--- config.mk ---
export PLATFORM = ihp-sg13g2
export DESIGN_NAME = lane_serializer
export DESIGN_NICKNAME = d
export VERILOG_FILES = /design/src/rtl/lane_serializer.sv
export SDC_FILE = /design/constraint.sdc
export NUM_CORES = 1
export LEC_CHECK = 0
export ABC_AREA = 1
export BUFFER_PORTS_ARGS = -buffer_cell sg13g2_buf_1
export CAP_MARGIN = 20
export CORE_MARGIN = 25
export CORE_UTILIZATION = 50
export CTS_CLUSTER_SIZE = 7
export DETAILED_ROUTE_END_ITERATION = 6
export HOLD_SLACK_MARGIN = 0.15
export PLACE_DENSITY = 0.78
export SLEW_MARGIN = 10
export SYNTH_ARGS = -nofsm -noshare
export SYNTH_HDL_FRONTEND = slang
export SYNTH_SLANG_ARGS = --single-unit
--- constraint.sdc ---
create_clock -name clk -period 1.3 [get_ports clk]
set_input_delay 0.13 -clock clk [delete_from_list [all_inputs] [get_ports clk]]
set_output_delay 0.13 -clock clk [all_outputs]
set_load 0.02 [all_outputs]
--- src/rtl/lane_serializer.sv ---
// Parallel-to-lane serializer: DATA_WIDTH-bit words in over valid/ready, LANES-bit beats out, gapless framing.
// Optional SER_PARITY_EN adds a trailer beat carrying the even parity of each word on lane 0.
module lane_serializer #(
  parameter int DATA_WIDTH = 32,
  parameter int LANES      = 1,
  parameter bit MSB_FIRST  = 1'b1
) (
  input  logic                  clk,
  input  logic                  rst,
  input  logic                  s_valid,
  input  logic [DATA_WIDTH-1:0] s_data,
  output logic                  s_ready,
  input  logic                  flush,
  output logic [LANES-1:0]      serial_out,
  output logic                  out_valid,
  output logic                  frame_start,
  output logic                  busy
);

  localparam int DATA_BEATS = DATA_WIDTH / LANES;
`ifdef SER_PARITY_EN
  localparam int BEATS = DATA_BEATS + 1;
`else
  localparam int BEATS = DATA_BEATS;
`endif
  localparam int CW = $clog2(BEATS + 1);
  localparam logic [CW-1:0] LOAD_CNT = CW'(BEATS - 1);

  typedef enum logic {IDLE, SHIFT} state_t;

  state_t                state, state_nxt;
  logic [DATA_WIDTH-1:0] sreg, sreg_nxt;
  logic [CW-1:0]         cnt, cnt_nxt;
  logic [LANES-1:0]      serial_nxt;
  logic                  valid_nxt;
  logic                  start_nxt;
  logic                  load;
`ifdef SER_PARITY_EN
  logic                  parity, parity_nxt;
`endif

  // Beat that leaves next from a (partially consumed) word, and the word with that beat removed.
  function automatic logic [LANES-1:0] head(input logic [DATA_WIDTH-1:0] w);
    if (MSB_FIRST) return w[DATA_WIDTH-1 -: LANES];
    else           return w[LANES-1:0];
  endfunction

  function automatic logic [DATA_WIDTH-1:0] advance(input logic [DATA_WIDTH-1:0] w);
    if (MSB_FIRST) return w << LANES;
    else           return w >> LANES;
  endfunction

  // cnt==0 in SHIFT marks the final beat of the word, where the next word may be taken.
  assign s_ready = !flush && ((state == IDLE) || (cnt == '0));
  assign load    = s_valid && s_ready;
  assign busy    = (state == SHIFT);

  always_comb begin
    // NOTE: every signal written here gets a default first, so no path can leave it unassigned and infer a latch.
    state_nxt  = state;
    sreg_nxt   = sreg;
    cnt_nxt    = cnt;
    serial_nxt = serial_out;
    valid_nxt  = out_valid;
    start_nxt  = 1'b0;
`ifdef SER_PARITY_EN
    parity_nxt = parity;
`endif
    if (flush) begin
      state_nxt  = IDLE;
      sreg_nxt   = '0;
      cnt_nxt    = '0;
      serial_nxt = '0;
      valid_nxt  = 1'b0;
    end else if (load) begin
      state_nxt  = SHIFT;
      serial_nxt = head(s_data);
      sreg_nxt   = advance(s_data);
      cnt_nxt    = LOAD_CNT;
      valid_nxt  = 1'b1;
      start_nxt  = 1'b1;
`ifdef SER_PARITY_EN
      parity_nxt = ^s_data;
`endif
    end else if (state == SHIFT && cnt != '0) begin
      cnt_nxt    = cnt - CW'(1);
      sreg_nxt   = advance(sreg);
      serial_nxt = head(sreg);
`ifdef SER_PARITY_EN
      if (cnt == CW'(1)) begin
        serial_nxt    = '0;
        serial_nxt[0] = parity;
      end
`endif
    end else if (state == SHIFT) begin
      state_nxt  = IDLE;
      serial_nxt = '0;
      valid_nxt  = 1'b0;
    end
  end

  // NOTE: state registers use non-blocking assignments so every flop samples the pre-edge values.
  always_ff @(posedge clk or negedge rst) begin
    if (!rst) begin
      state       <= IDLE;
      sreg        <= '0;
      cnt         <= '0;
      serial_out  <= '0;
      out_valid   <= 1'b0;
      frame_start <= 1'b0;
`ifdef SER_PARITY_EN
      parity      <= 1'b0;
`endif
    end else begin
      state       <= state_nxt;
      sreg        <= sreg_nxt;
      cnt         <= cnt_nxt;
      serial_out  <= serial_nxt;
      out_valid   <= valid_nxt;
      frame_start <= start_nxt;
`ifdef SER_PARITY_EN
      parity      <= parity_nxt;
`endif
    end
  end

endmodule

==> impl_metrics.yaml, run 1 <==
outcome:
  status: "finished clean"
placement:
  hpwl_mm: 5.142
  numPortBuffers: 40
  place_congestion: 0.4931
die:
  rows: 21
  die_w_um: 134.1
  well_tap_count: 0
  die-area_mm2: 0.01797
  core_area_mm2: 0.006630
  die_h_um: 134.1
  start_util_pct: 53.28
  io_pins: 41
job:
  max_cap_violations: 0
setup_path:
  r2r_end: "sreg[20]"
  crit_path_start_kind: "flip-flop"
  worstPathMaxFanout: 3
  end_kind: "output port"
  crit_type: "reg -> out"
  rrSetupSlack_ns: 0.05
  arrival_ns: 1.13
  required_ns: 1.17
  reg2regPathDepth: 9
  r2r-start: "cnt[1]"
route:
  viasPerCell: 5.762
  vias: 1936
  wl_per_cell_um: 24.02
  wl_mm: 8.070
  drtIter0Drc: 122
  drc: 0
  firstDrtPassIters: 4
  ant_nets: 0
timing:
  slew_headroom_pct: 89.58
  worst_slew_pin_slew_ns: 0.2613
  rsz0062_at_grt: "yes"
  fin_crit_ns: 1.260
  setup_viol: 0
  finalHoldViolCount: 0
  skew_ns: 0.006931
  fmax_ghz: 0.7935
  period_share_pct: 96.94
  drv_fanout: 0
  tns_ns: 0
  slew_violations: 0
synthesis:
  syn-cell-area_mm2: 0.003533
  synth_warnings: 1
  seq_area_frac_synth_pct: 56.86
  syn-num-nets: 259
  ys_types: 19
  synth.avg_cell_area_um2: 15.84
  ys_seq_elements: 41
  synthCells: 223
global_route:
  grt_pass1_vias: 1968
  grt_max_degree: 9
  grt_antenna_before_repair: 0
  grt_pass1_wl_mm: 12.16
  grtUsageTotal_pct: 6.160
  grt.overflow.total: 0
cells_and_area:
  fillCellCount: 289
  fin_nets: 367
  antenna_cells: 0
  drive_above_1_share_pct: 12.20
  area_growth_pct: 38.93
clocking:
  cts_buffers: 9
  cts.clk_slew.worst_paths_ns: 0.04
  cts.path.max_buffers: 2
  insertion_delay_ns: 0.23
  tritoncts: "done"
  cts_max_level: 3
  clock_sinks: 41
  root_buffer: "buf_4"
power:
  ir_worst_vdd_mv: 9.963
  total_power_uw: 3371
  power.density_mw_per_mm2: 686.8
  p_leak_uw: 0.1470
worst_hold_path:
  min_path_type: "in -> async"
[state kept, by name (all words and copies together) (netlist names)]
register	flops
busy	1
out_valid	1
sreg	31
cnt	6
frame_start	1
serial_out	1
[kinds of logic after synthesis]
kind of cell | Yosys count | synth area share [%]
xor+xnor | 3 | 1.233
simple gates | 80 | 17.15
flops | 41 | 56.86
buf+inv | 23 | 5.239
compound gates | 76 | 19.52
[metal layers]
layer | vias to the layer above | wire length [um] | global-route usage [%]
Metal5 | - | 0 | 0
Metal2 | 874 | 4632 | 16.62
Metal4 | 0 | 439 | 0.2061
Metal3 | 63 | 2998 | 8.750
Metal1 | 999 | - | -
[critical path: stages (launching register included)]
cell      delay [ns]
dfrbpq_2        0.21
nor2_2          0.09
nand4_1         0.13
nor2_1          0.11
nor2b_2         0.05
nor2_2          0.12
buf_8           0.12
buf_8           0.07
[cell usage in the layout (no fill, tap or decap), types with 8 or more instances in the layout]
master         synthesis  final
buf_4                  4     13
dfrbpq_1              41     39
buf_2                  3      8
inv_1                  9     16
a21oi_1               33     32
dlygate4sd3_1          0     32
buf_8                  0     11
o21ai_1               43     43
nor2_1                33     30
buf_1                  7     56
nand2_1               38     38
[synth_stat cells]
cell type  count  area (um2)
nor2_2         1       10.89
buf_1          7       50.80
nor2_1        33       239.5
nor3_1         2       18.14
and2_1         1       9.072
o21ai_1       43       390.1
nand2_1       38       275.8
xnor2_1        2       29.03
nor2b_1        1       9.072
nand4_1        1       10.89
buf_2          3       27.22
nand3b_1       1       12.70
inv_1          9       48.99
dfrbpq_1      41        2009
nand3_1        1       9.072
xor2_1         1       14.52
a21oi_1       33       299.4
buf_4          4       58.06
nand2_2        1       10.89
[timing repair]
item | 4_1_cts | 5_1_grt
setup endpoints to repair | 21 | 37
hold buffers | 32 | 0
setup buffers | 3 | 6
endpoints found under the hold margin | 32 | 0
gates resized for setup | 2 | 31
pin swaps | 0 | 7
[how the worst max path moves through the flow]
stage                     startpoint  endpoint  slack (ns)  depth (start not counted)
after floorplan               cnt[0]  sreg[10]        0.16                          9
after global placement        cnt[0]  sreg[18]        0.07                          9
after detailed placement      cnt[0]  sreg[22]       -0.02                          9
after CTS                     cnt[0]   s_ready       0.009                          7
after global routing          cnt[1]  sreg[17]       -0.07                          9
final                         cnt[1]   s_ready        0.04                          7
[area by class of cell]
type                    count  area, um2  share of cell area [%]
clock buffers               9      130.6                   2.662
clock inverters             7      38.10                  0.7763
inverters                   9      48.99                  0.9982
multi-input cells         159       1359                   27.69
flip-flops and latches     41       2012                   41.00
repair buffers            111       1319                   26.88
[power breakdown]
group	internal (uW)	switching (uW)
logic	331	321
registers	2040	98.4
clock network	271	308
total	2640	728
[metrics by stage]
| stage | instance area [um2] | cells | util [%] | setup slack (ns) | hold slack (ns) |
|---|---|---|---|---|---|
| after global placement | 3955 | 279 | 59.66 | 0.07161 | 0.2670 |
| after CTS | 4679 | 330 | 70.58 | 0.008939 | 0.1890 |
| after floorplan | 3533 | 223 | - | 0.1621 | 0.2144 |
| after detailed placement | 3955 | 279 | 59.66 | -0.01619 | 0.2698 |
| final | 4908 | 336 | 74.03 | 0.03977 | 0.2058 |
| after global routing | 4908 | 336 | 74.03 | -0.06889 | 0.2059 |
Power figures use the tool's default switching activity.
==> inputs of run 2 (changes only) <==
--- a/config.mk
+++ b/config.mk
@@ -12,6 +12,7 @@
 export CORE_UTILIZATION = 50
 export CTS_CLUSTER_SIZE = 7
 export DETAILED_ROUTE_END_ITERATION = 6
+export GPL_TIMING_DRIVEN = 0
 export HOLD_SLACK_MARGIN = 0.15
 export PLACE_DENSITY = 0.78
 export SLEW_MARGIN = 10
==> constraint.sdc (replaced) <==
create_clock -name clk -period 1.3 [get_ports clk]
set_input_delay 0.195 -clock clk [delete_from_list [all_inputs] [get_ports clk]]
set_output_delay 0.195 -clock clk [all_outputs]
set_load 0.02 [all_outputs]
==> run 2 against run 1 <==
  * The run now ends with setup timing unresolved
  * Clock power shrank 0.9%
  * Critical path depth increased by 4
  * Final cell count decreased by 4.2%
  * Clock skew up 0.00083 ns
  * First-iteration DRC count is 4.9% lower
  * Clock-buffer cell count unchanged
  * Global-route usage increased by 0.085 points
  * Flip-flop and latch count unchanged
  * Non-clock buffer count is 14 lower
  * Worst hold slack got worse by 0.026 ns
  * Utilization is 2.6 points lower
  * Critical path type is now reg -> reg
==> impl_metrics.yaml, run 2 (synthesis results as in run 1) <==
outcome:
  status: "finished with violations"
  failed_checks: "setup timing"
die:
  start_util_pct: 53.28
  core_area_mm2: 0.006630
  die-area_mm2: 0.01797
  die_h_um: 134.1
  well_tap_count: 0
  rows: 21
  io_pins: 41
  die_w_um: 134.1
cells_and_area:
  largest_register: "sreg"
  fillCellCount: 295
  largest_reg_flops: 31
  area_growth_pct: 34.05
  antenna_cells: 0
  final_common_cell: "buf_1"
  drive_above_1_share_pct: 19.57
  final_cell_mix: "72 x buf_1, 43 x o21ai_1, 39 x dfrbpq_1"
  top_regs: "sreg (31), cnt (6)"
  fin_nets: 353
global_route:
  grt_pass1_wl_mm: 12.57
  grtUsageTotal_pct: 6.245
  grt_antenna_before_repair: 0
  grt.overflow.total: 0
  grt_max_degree: 9
  grt_pass1_vias: 1924
placement:
  hpwl_mm: 5.298
  place_congestion: 0.4914
  numPortBuffers: 39
setup_path:
  slowest_delay_ns: 0.20
  cp_top_family: "simple AND/OR/NAND/NOR gates"
  worstPathMaxFanout: 6
  crit_type: "reg -> reg"
  crit_path_start_kind: "flip-flop"
  required_ns: 1.40
  crit_chain: "nor2_2 -> nand4_1 -> nor2_1 -> nor2b_1 -> nor2_2 -> buf_8 -> nand2_2 -> buf_8 -> buf_1 -> buf_1 -> o21ai_1"
  crit_buf_inv: 4
  arrival_ns: 1.48
  slowest_stage: "dfrbpq_2"
  end_kind: "flip-flop"
timing:
  setup_ws_ns: -0.07460
  skew_ns: 0.007761
  slew_headroom_pct: 90.60
  fin_crit_ns: 1.375
  slew_violations: 0
  drv_fanout: 0
  period_share_pct: 105.7
  setup_viol: 30
  tns_ns: -0.7547
  finalHoldViolCount: 0
  rsz0062_at_grt: "yes"
  worst_slew_pin_slew_ns: 0.2356
  fmax_ghz: 0.7275
  whs_ns: 0.1794
worst_hold_path:
  min_path_type: "in -> reg"
clocking:
  root_buffer: "buf_4"
  cts_max_level: 3
  insertion_delay_ns: 0.23
  clock_sinks: 41
  cts_buffers: 9
  cts.path.max_buffers: 2
  cts.clk_slew.worst_paths_ns: 0.05
  tritoncts: "done"
route:
  vias: 1986
  viasPerCell: 6.168
  ant_nets: 0
  wl_mm: 8.651
  wl_per_cell_um: 26.87
  drtIter0Drc: 116
  firstDrtPassIters: 4
  drc: 0
power:
  ir_worst_vdd_mv: 4.411
  p_leak_uw: 0.1545
  power.density_mw_per_mm2: 732.0
job:
  max_cap_violations: 0
[run 2: metrics by stage]
step / std cells / area (um2) / util, % / total power, uW / setup WS, ns
after detailed placement: 281 / 3954 / 59.63 / 2619 / -0.3888
after global routing: 322 / 4736 / 71.43 / 3612 / -0.1189
after floorplan: 223 / 3533 / - / 2445 / 0.1621
after CTS: 323 / 4625 / 69.76 / 3389 / -0.1336
final: 322 / 4736 / 71.43 / 3467 / -0.07460
after global placement: 262 / 3816 / 57.55 / 2575 / -0.1205
[run 2: timing repair]
| item | CTS | global route |
|---|---|---|
| endpoints found under the setup margin | 38 | 42 |
| pin swaps | 10 | 7 |
| hold endpoints to repair | 1 | 1 |
| setup buffers | 27 | 11 |
| gates cloned | 0 | 0 |
| hold buffers | 1 | 1 |
| gates resized for setup | 52 | 29 |
[run 2: report_power, final]
part           internal [uW]  switching [uW]  total (uW)
logic                    359             380         739
clock network            270             303         574
registers               2040             113        2150
total                   2670             795        3470
[run 2: final cells by class]
type / count / area (um2) / share of cell area, %
repair buffers: 84 / 845.5 / 17.85
multi-input cells: 159 / 1448 / 30.57
inverters: 9 / 50.80 / 1.073
clock buffers: 9 / 130.6 / 2.759
plain buffers: 13 / 210.5 / 4.444
clock inverters: 7 / 38.10 / 0.8046
flip-flops and latches: 41 / 2012 / 42.49
[run 2: worst min-delay path: stages]
cell     delay, ns
buf_1         0.05
o21ai_1       0.08
a21oi_1       0.05
[run 2: routing by layer]
metal	global-route usage, %	share of wire [%]	up-vias	wire [um]
Metal5	0	0	-	0
Metal2	16.90	57	922	4902
Metal4	0.1804	5.7	0	494
Metal1	-	-	969	-
Metal3	8.850	38	95	3254
[run 2: final timing paths]
check                               start  cells after the start         to  slack (ns)
worst min-delay path            s_data[3]                      3    sreg[4]        0.18
min in group asynchronous             rst                      2     cnt[5]        0.37
worst max-delay path               cnt[0]                     11    sreg[1]       -0.07
max in group asynchronous             rst                      3   sreg[19]        0.58
worst max register to register     cnt[0]                     11    sreg[1]       -0.07
worst min register to register  out_valid                      2  out_valid        0.30
==> inputs of run 3 (changes only) <==
--- a/config.mk
+++ b/config.mk
@@ -9,12 +9,12 @@
 export BUFFER_PORTS_ARGS = -buffer_cell sg13g2_buf_1
 export CAP_MARGIN = 20
 export CORE_MARGIN = 25
-export CORE_UTILIZATION = 50
+export CORE_UTILIZATION = 49
 export CTS_CLUSTER_SIZE = 7
 export DETAILED_ROUTE_END_ITERATION = 6
 export GPL_TIMING_DRIVEN = 0
 export HOLD_SLACK_MARGIN = 0.15
-export PLACE_DENSITY = 0.78
+export PLACE_DENSITY = 0.8
 export SLEW_MARGIN = 10
 export SYNTH_ARGS = -nofsm -noshare
 export SYNTH_HDL_FRONTEND = slang
==> constraint.sdc (replaced) <==
create_clock -name clk -period 1.1 [get_ports clk]
set_input_delay 0.165 -clock clk [delete_from_list [all_inputs] [get_ports clk]]
set_output_delay 0.165 -clock clk [all_outputs]
set_load 0.02 [all_outputs]
==> run 3 against run 2 <==
  * The flow still finishes with violations (setup timing)
  * Clock-buffer cell count stayed put
  * Cell area is 12% higher
  * Via count is 3.0% higher
  * Combinational power is 45% higher
  * Clock skew is 0.0011 ns higher
  * Flip-flop and latch count stayed put
  * Fmax is 6.1% lower
  * First-iteration DRC count is 55% higher
  * Setup slack worse by 0.29 ns
  * Critical endpoint is now sreg[13]
  * Largest cell class unchanged
==> impl_metrics.yaml, run 3 (synthesis results as in run 1) <==
clocking:
  cts_max_level: 3
  cts.clk_slew.worst_paths_ns: 0.05
  tritoncts: "done"
  insertion_delay_ns: 0.23
  clock_sinks: 41
  cts.path.max_buffers: 2
  root_buffer: "buf_4"
  cts_buffers: 9
outcome:
  status: "finished with violations"
  failed_checks: "setup timing"
timing:
  worst_slew_pin_slew_ns: 0.2405
  setup_ws_ns: -0.3642
  setup_viol: 40
  fmax_ghz: 0.6830
  slew_violations: 0
  tns_ns: -11.67
  skew_ns: 0.008896
  period_share_pct: 133.1
  slew_headroom_pct: 90.41
  rsz0062_at_grt: "yes"
  finalHoldViolCount: 0
  fin_crit_ns: 1.464
  drv_fanout: 0
cells_and_area:
  top_regs: "sreg (31), cnt (6)"
  drive_above_1_share_pct: 25.07
  largest_reg_flops: 31
  antenna_cells: 0
  final_cell_mix: "66 x buf_1, 43 x o21ai_1, 38 x nand2_1"
  fin_nets: 370
  finalNonFillerCells: 339
  final_common_cell: "buf_1"
  area_growth_pct: 49.87
  fillCellCount: 262
  largest_register: "sreg"
global_route:
  grt_max_degree: 9
  grt.overflow.total: 0
  grt_pass1_wl_mm: 13.53
  grt_pass1_vias: 2067
  grt_antenna_before_repair: 0
  grtUsageTotal_pct: 6.787
die:
  die_h_um: 134.9
  start_util_pct: 50.57
  io_pins: 41
  rows: 22
  well_tap_count: 0
  die-area_mm2: 0.01820
  die_w_um: 134.9
  core_area_mm2: 0.006985
power:
  p_clk_share_pct: 15.9
  power.density_mw_per_mm2: 818.2
  switching_share_pct: 23.41
  switchingPower_uw: 1014
  power_frac_comb_pct: 24.7
  p_leak_uw: 0.1606
  power.internal_uw: 3318
  seqPwrFrac_pct: 59.4
  ir_worst_vdd_mv: 6.415
setup_path:
  cp_top_family: "simple AND/OR/NAND/NOR gates"
  slowest_stage: "dfrbpq_2"
  arrival_ns: 1.58
  crit_type: "reg -> reg"
  rrSetupSlack_ns: -0.36
  required_ns: 1.22
  slowest_delay_ns: 0.20
  worstPathMaxFanout: 8
  end_kind: "flip-flop"
  cp-startpoint: "cnt[1]"
  crit_chain: "nor2_2 -> nand4_1 -> nor2_1 -> nor2b_1 -> nor2_2 -> buf_8 -> buf_16 -> buf_8 -> nand2_2 -> buf_8 -> buf_16 -> buf_16 -> nor2_2 -> a21oi_2"
  crit_buf_inv: 6
  r2r-start: "cnt[1]"
  crit_path_start_kind: "flip-flop"
route:
  drtIter0Drc: 180
  wl_mm: 9.329
  ant_nets: 0
  drc: 0
  viasPerCell: 6.035
  wl_per_cell_um: 27.52
  firstDrtPassIters: 4
  vias: 2046
worst_hold_path:
  min-delay-start: "s_data[25]"
  min_path_type: "in -> reg"
placement:
  dp_cells: 281
  place_congestion: 0.5108
  hpwl_mm: 5.284
  numPortBuffers: 39
job:
  max_cap_violations: 0
[run 3: changes by cell type in the layout (fill, tap and decap cells not counted), moves of 5 or more]
cell,before,now
a21oi_2,6,11
a21oi_1,27,22
nand2_2,11,1
buf_16,4,9
nor2_2,10,31
nor2_1,24,3
buf_1,72,66
dlygate4sd3_1,2,20
nand2_1,28,38
[run 3: area by class of cell]
type	count	area, um2	area share (%)
Sequential cell	41	2016	38.07
Multi-Input combinational cell	159	1508	28.48
Timing Repair Buffer	102	1337	25.26
Buffer	12	214.1	4.044
Clock buffer	9	130.6	2.467
Inverter	9	50.80	0.9596
Clock inverter	7	38.10	0.7197
[run 3: stage by stage]
step	util (%)	power (uW)	area, um2	hold slack, ns	worst slack [ns]
6_report	75.79	4332	5294	0.1560	-0.3642
5_1_grt	75.79	4490	5294	0.1447	-0.3916
4_1_cts	73.64	4155	5144	0.1504	-0.2604
3_5_place_dp	56.68	3096	3959	0.2707	-0.5324
3_3_place_gp	54.70	3045	3821	0.2659	-0.2786
2_1_floorplan	-	2893	3538	0.2494	-0.01889
[run 3: layer usage]
layer	wire length (um)	part of all wire, %	up-vias	global-route usage (%)
Metal5	15	0.16	-	0
Metal4	559	6.0	5	0.1807
Metal1	-	-	1004	-
Metal2	5030	54	943	18.18
Metal3	3724	40	94	9.806
[run 3: worst paths after layout]
| kind | endpoint | cells past startpoint |
|---|---|---|
| setup / recovery | sreg[13] | 14 |
| hold / removal | sreg[26] | 3 |
| setup reg to reg | sreg[13] | 14 |
| hold reg to reg | sreg[5] | 2 |
| max in group asynchronous | serial_out | 3 |
| min in group asynchronous | cnt[5] | 2 |
[run 3: timing repair]
item | CTS | global route
setup endpoints to repair | 38 | 41
hold endpoints to repair | 19 | 1
gates resized for setup | 81 | 29
hold buffers | 19 | 1
pin swaps | 12 | 13
setup buffers | 24 | 4
[run 3: power by group through the flow]
stage	clock [uW]	combinational, uW	sequential (uW)
floorplan	0	364	2530
global placement	0	503	2540
detailed placement	0	548	2550
CTS	687	927	2540
global route	750	1150	2590
finish	688	1070	2570
[run 3: worst min-delay path, delay by kind of cell]
family	cells	cell delay [ns]
buffers and inverters	1	0.05
AOI/OAI and AO/OA	2	0.14
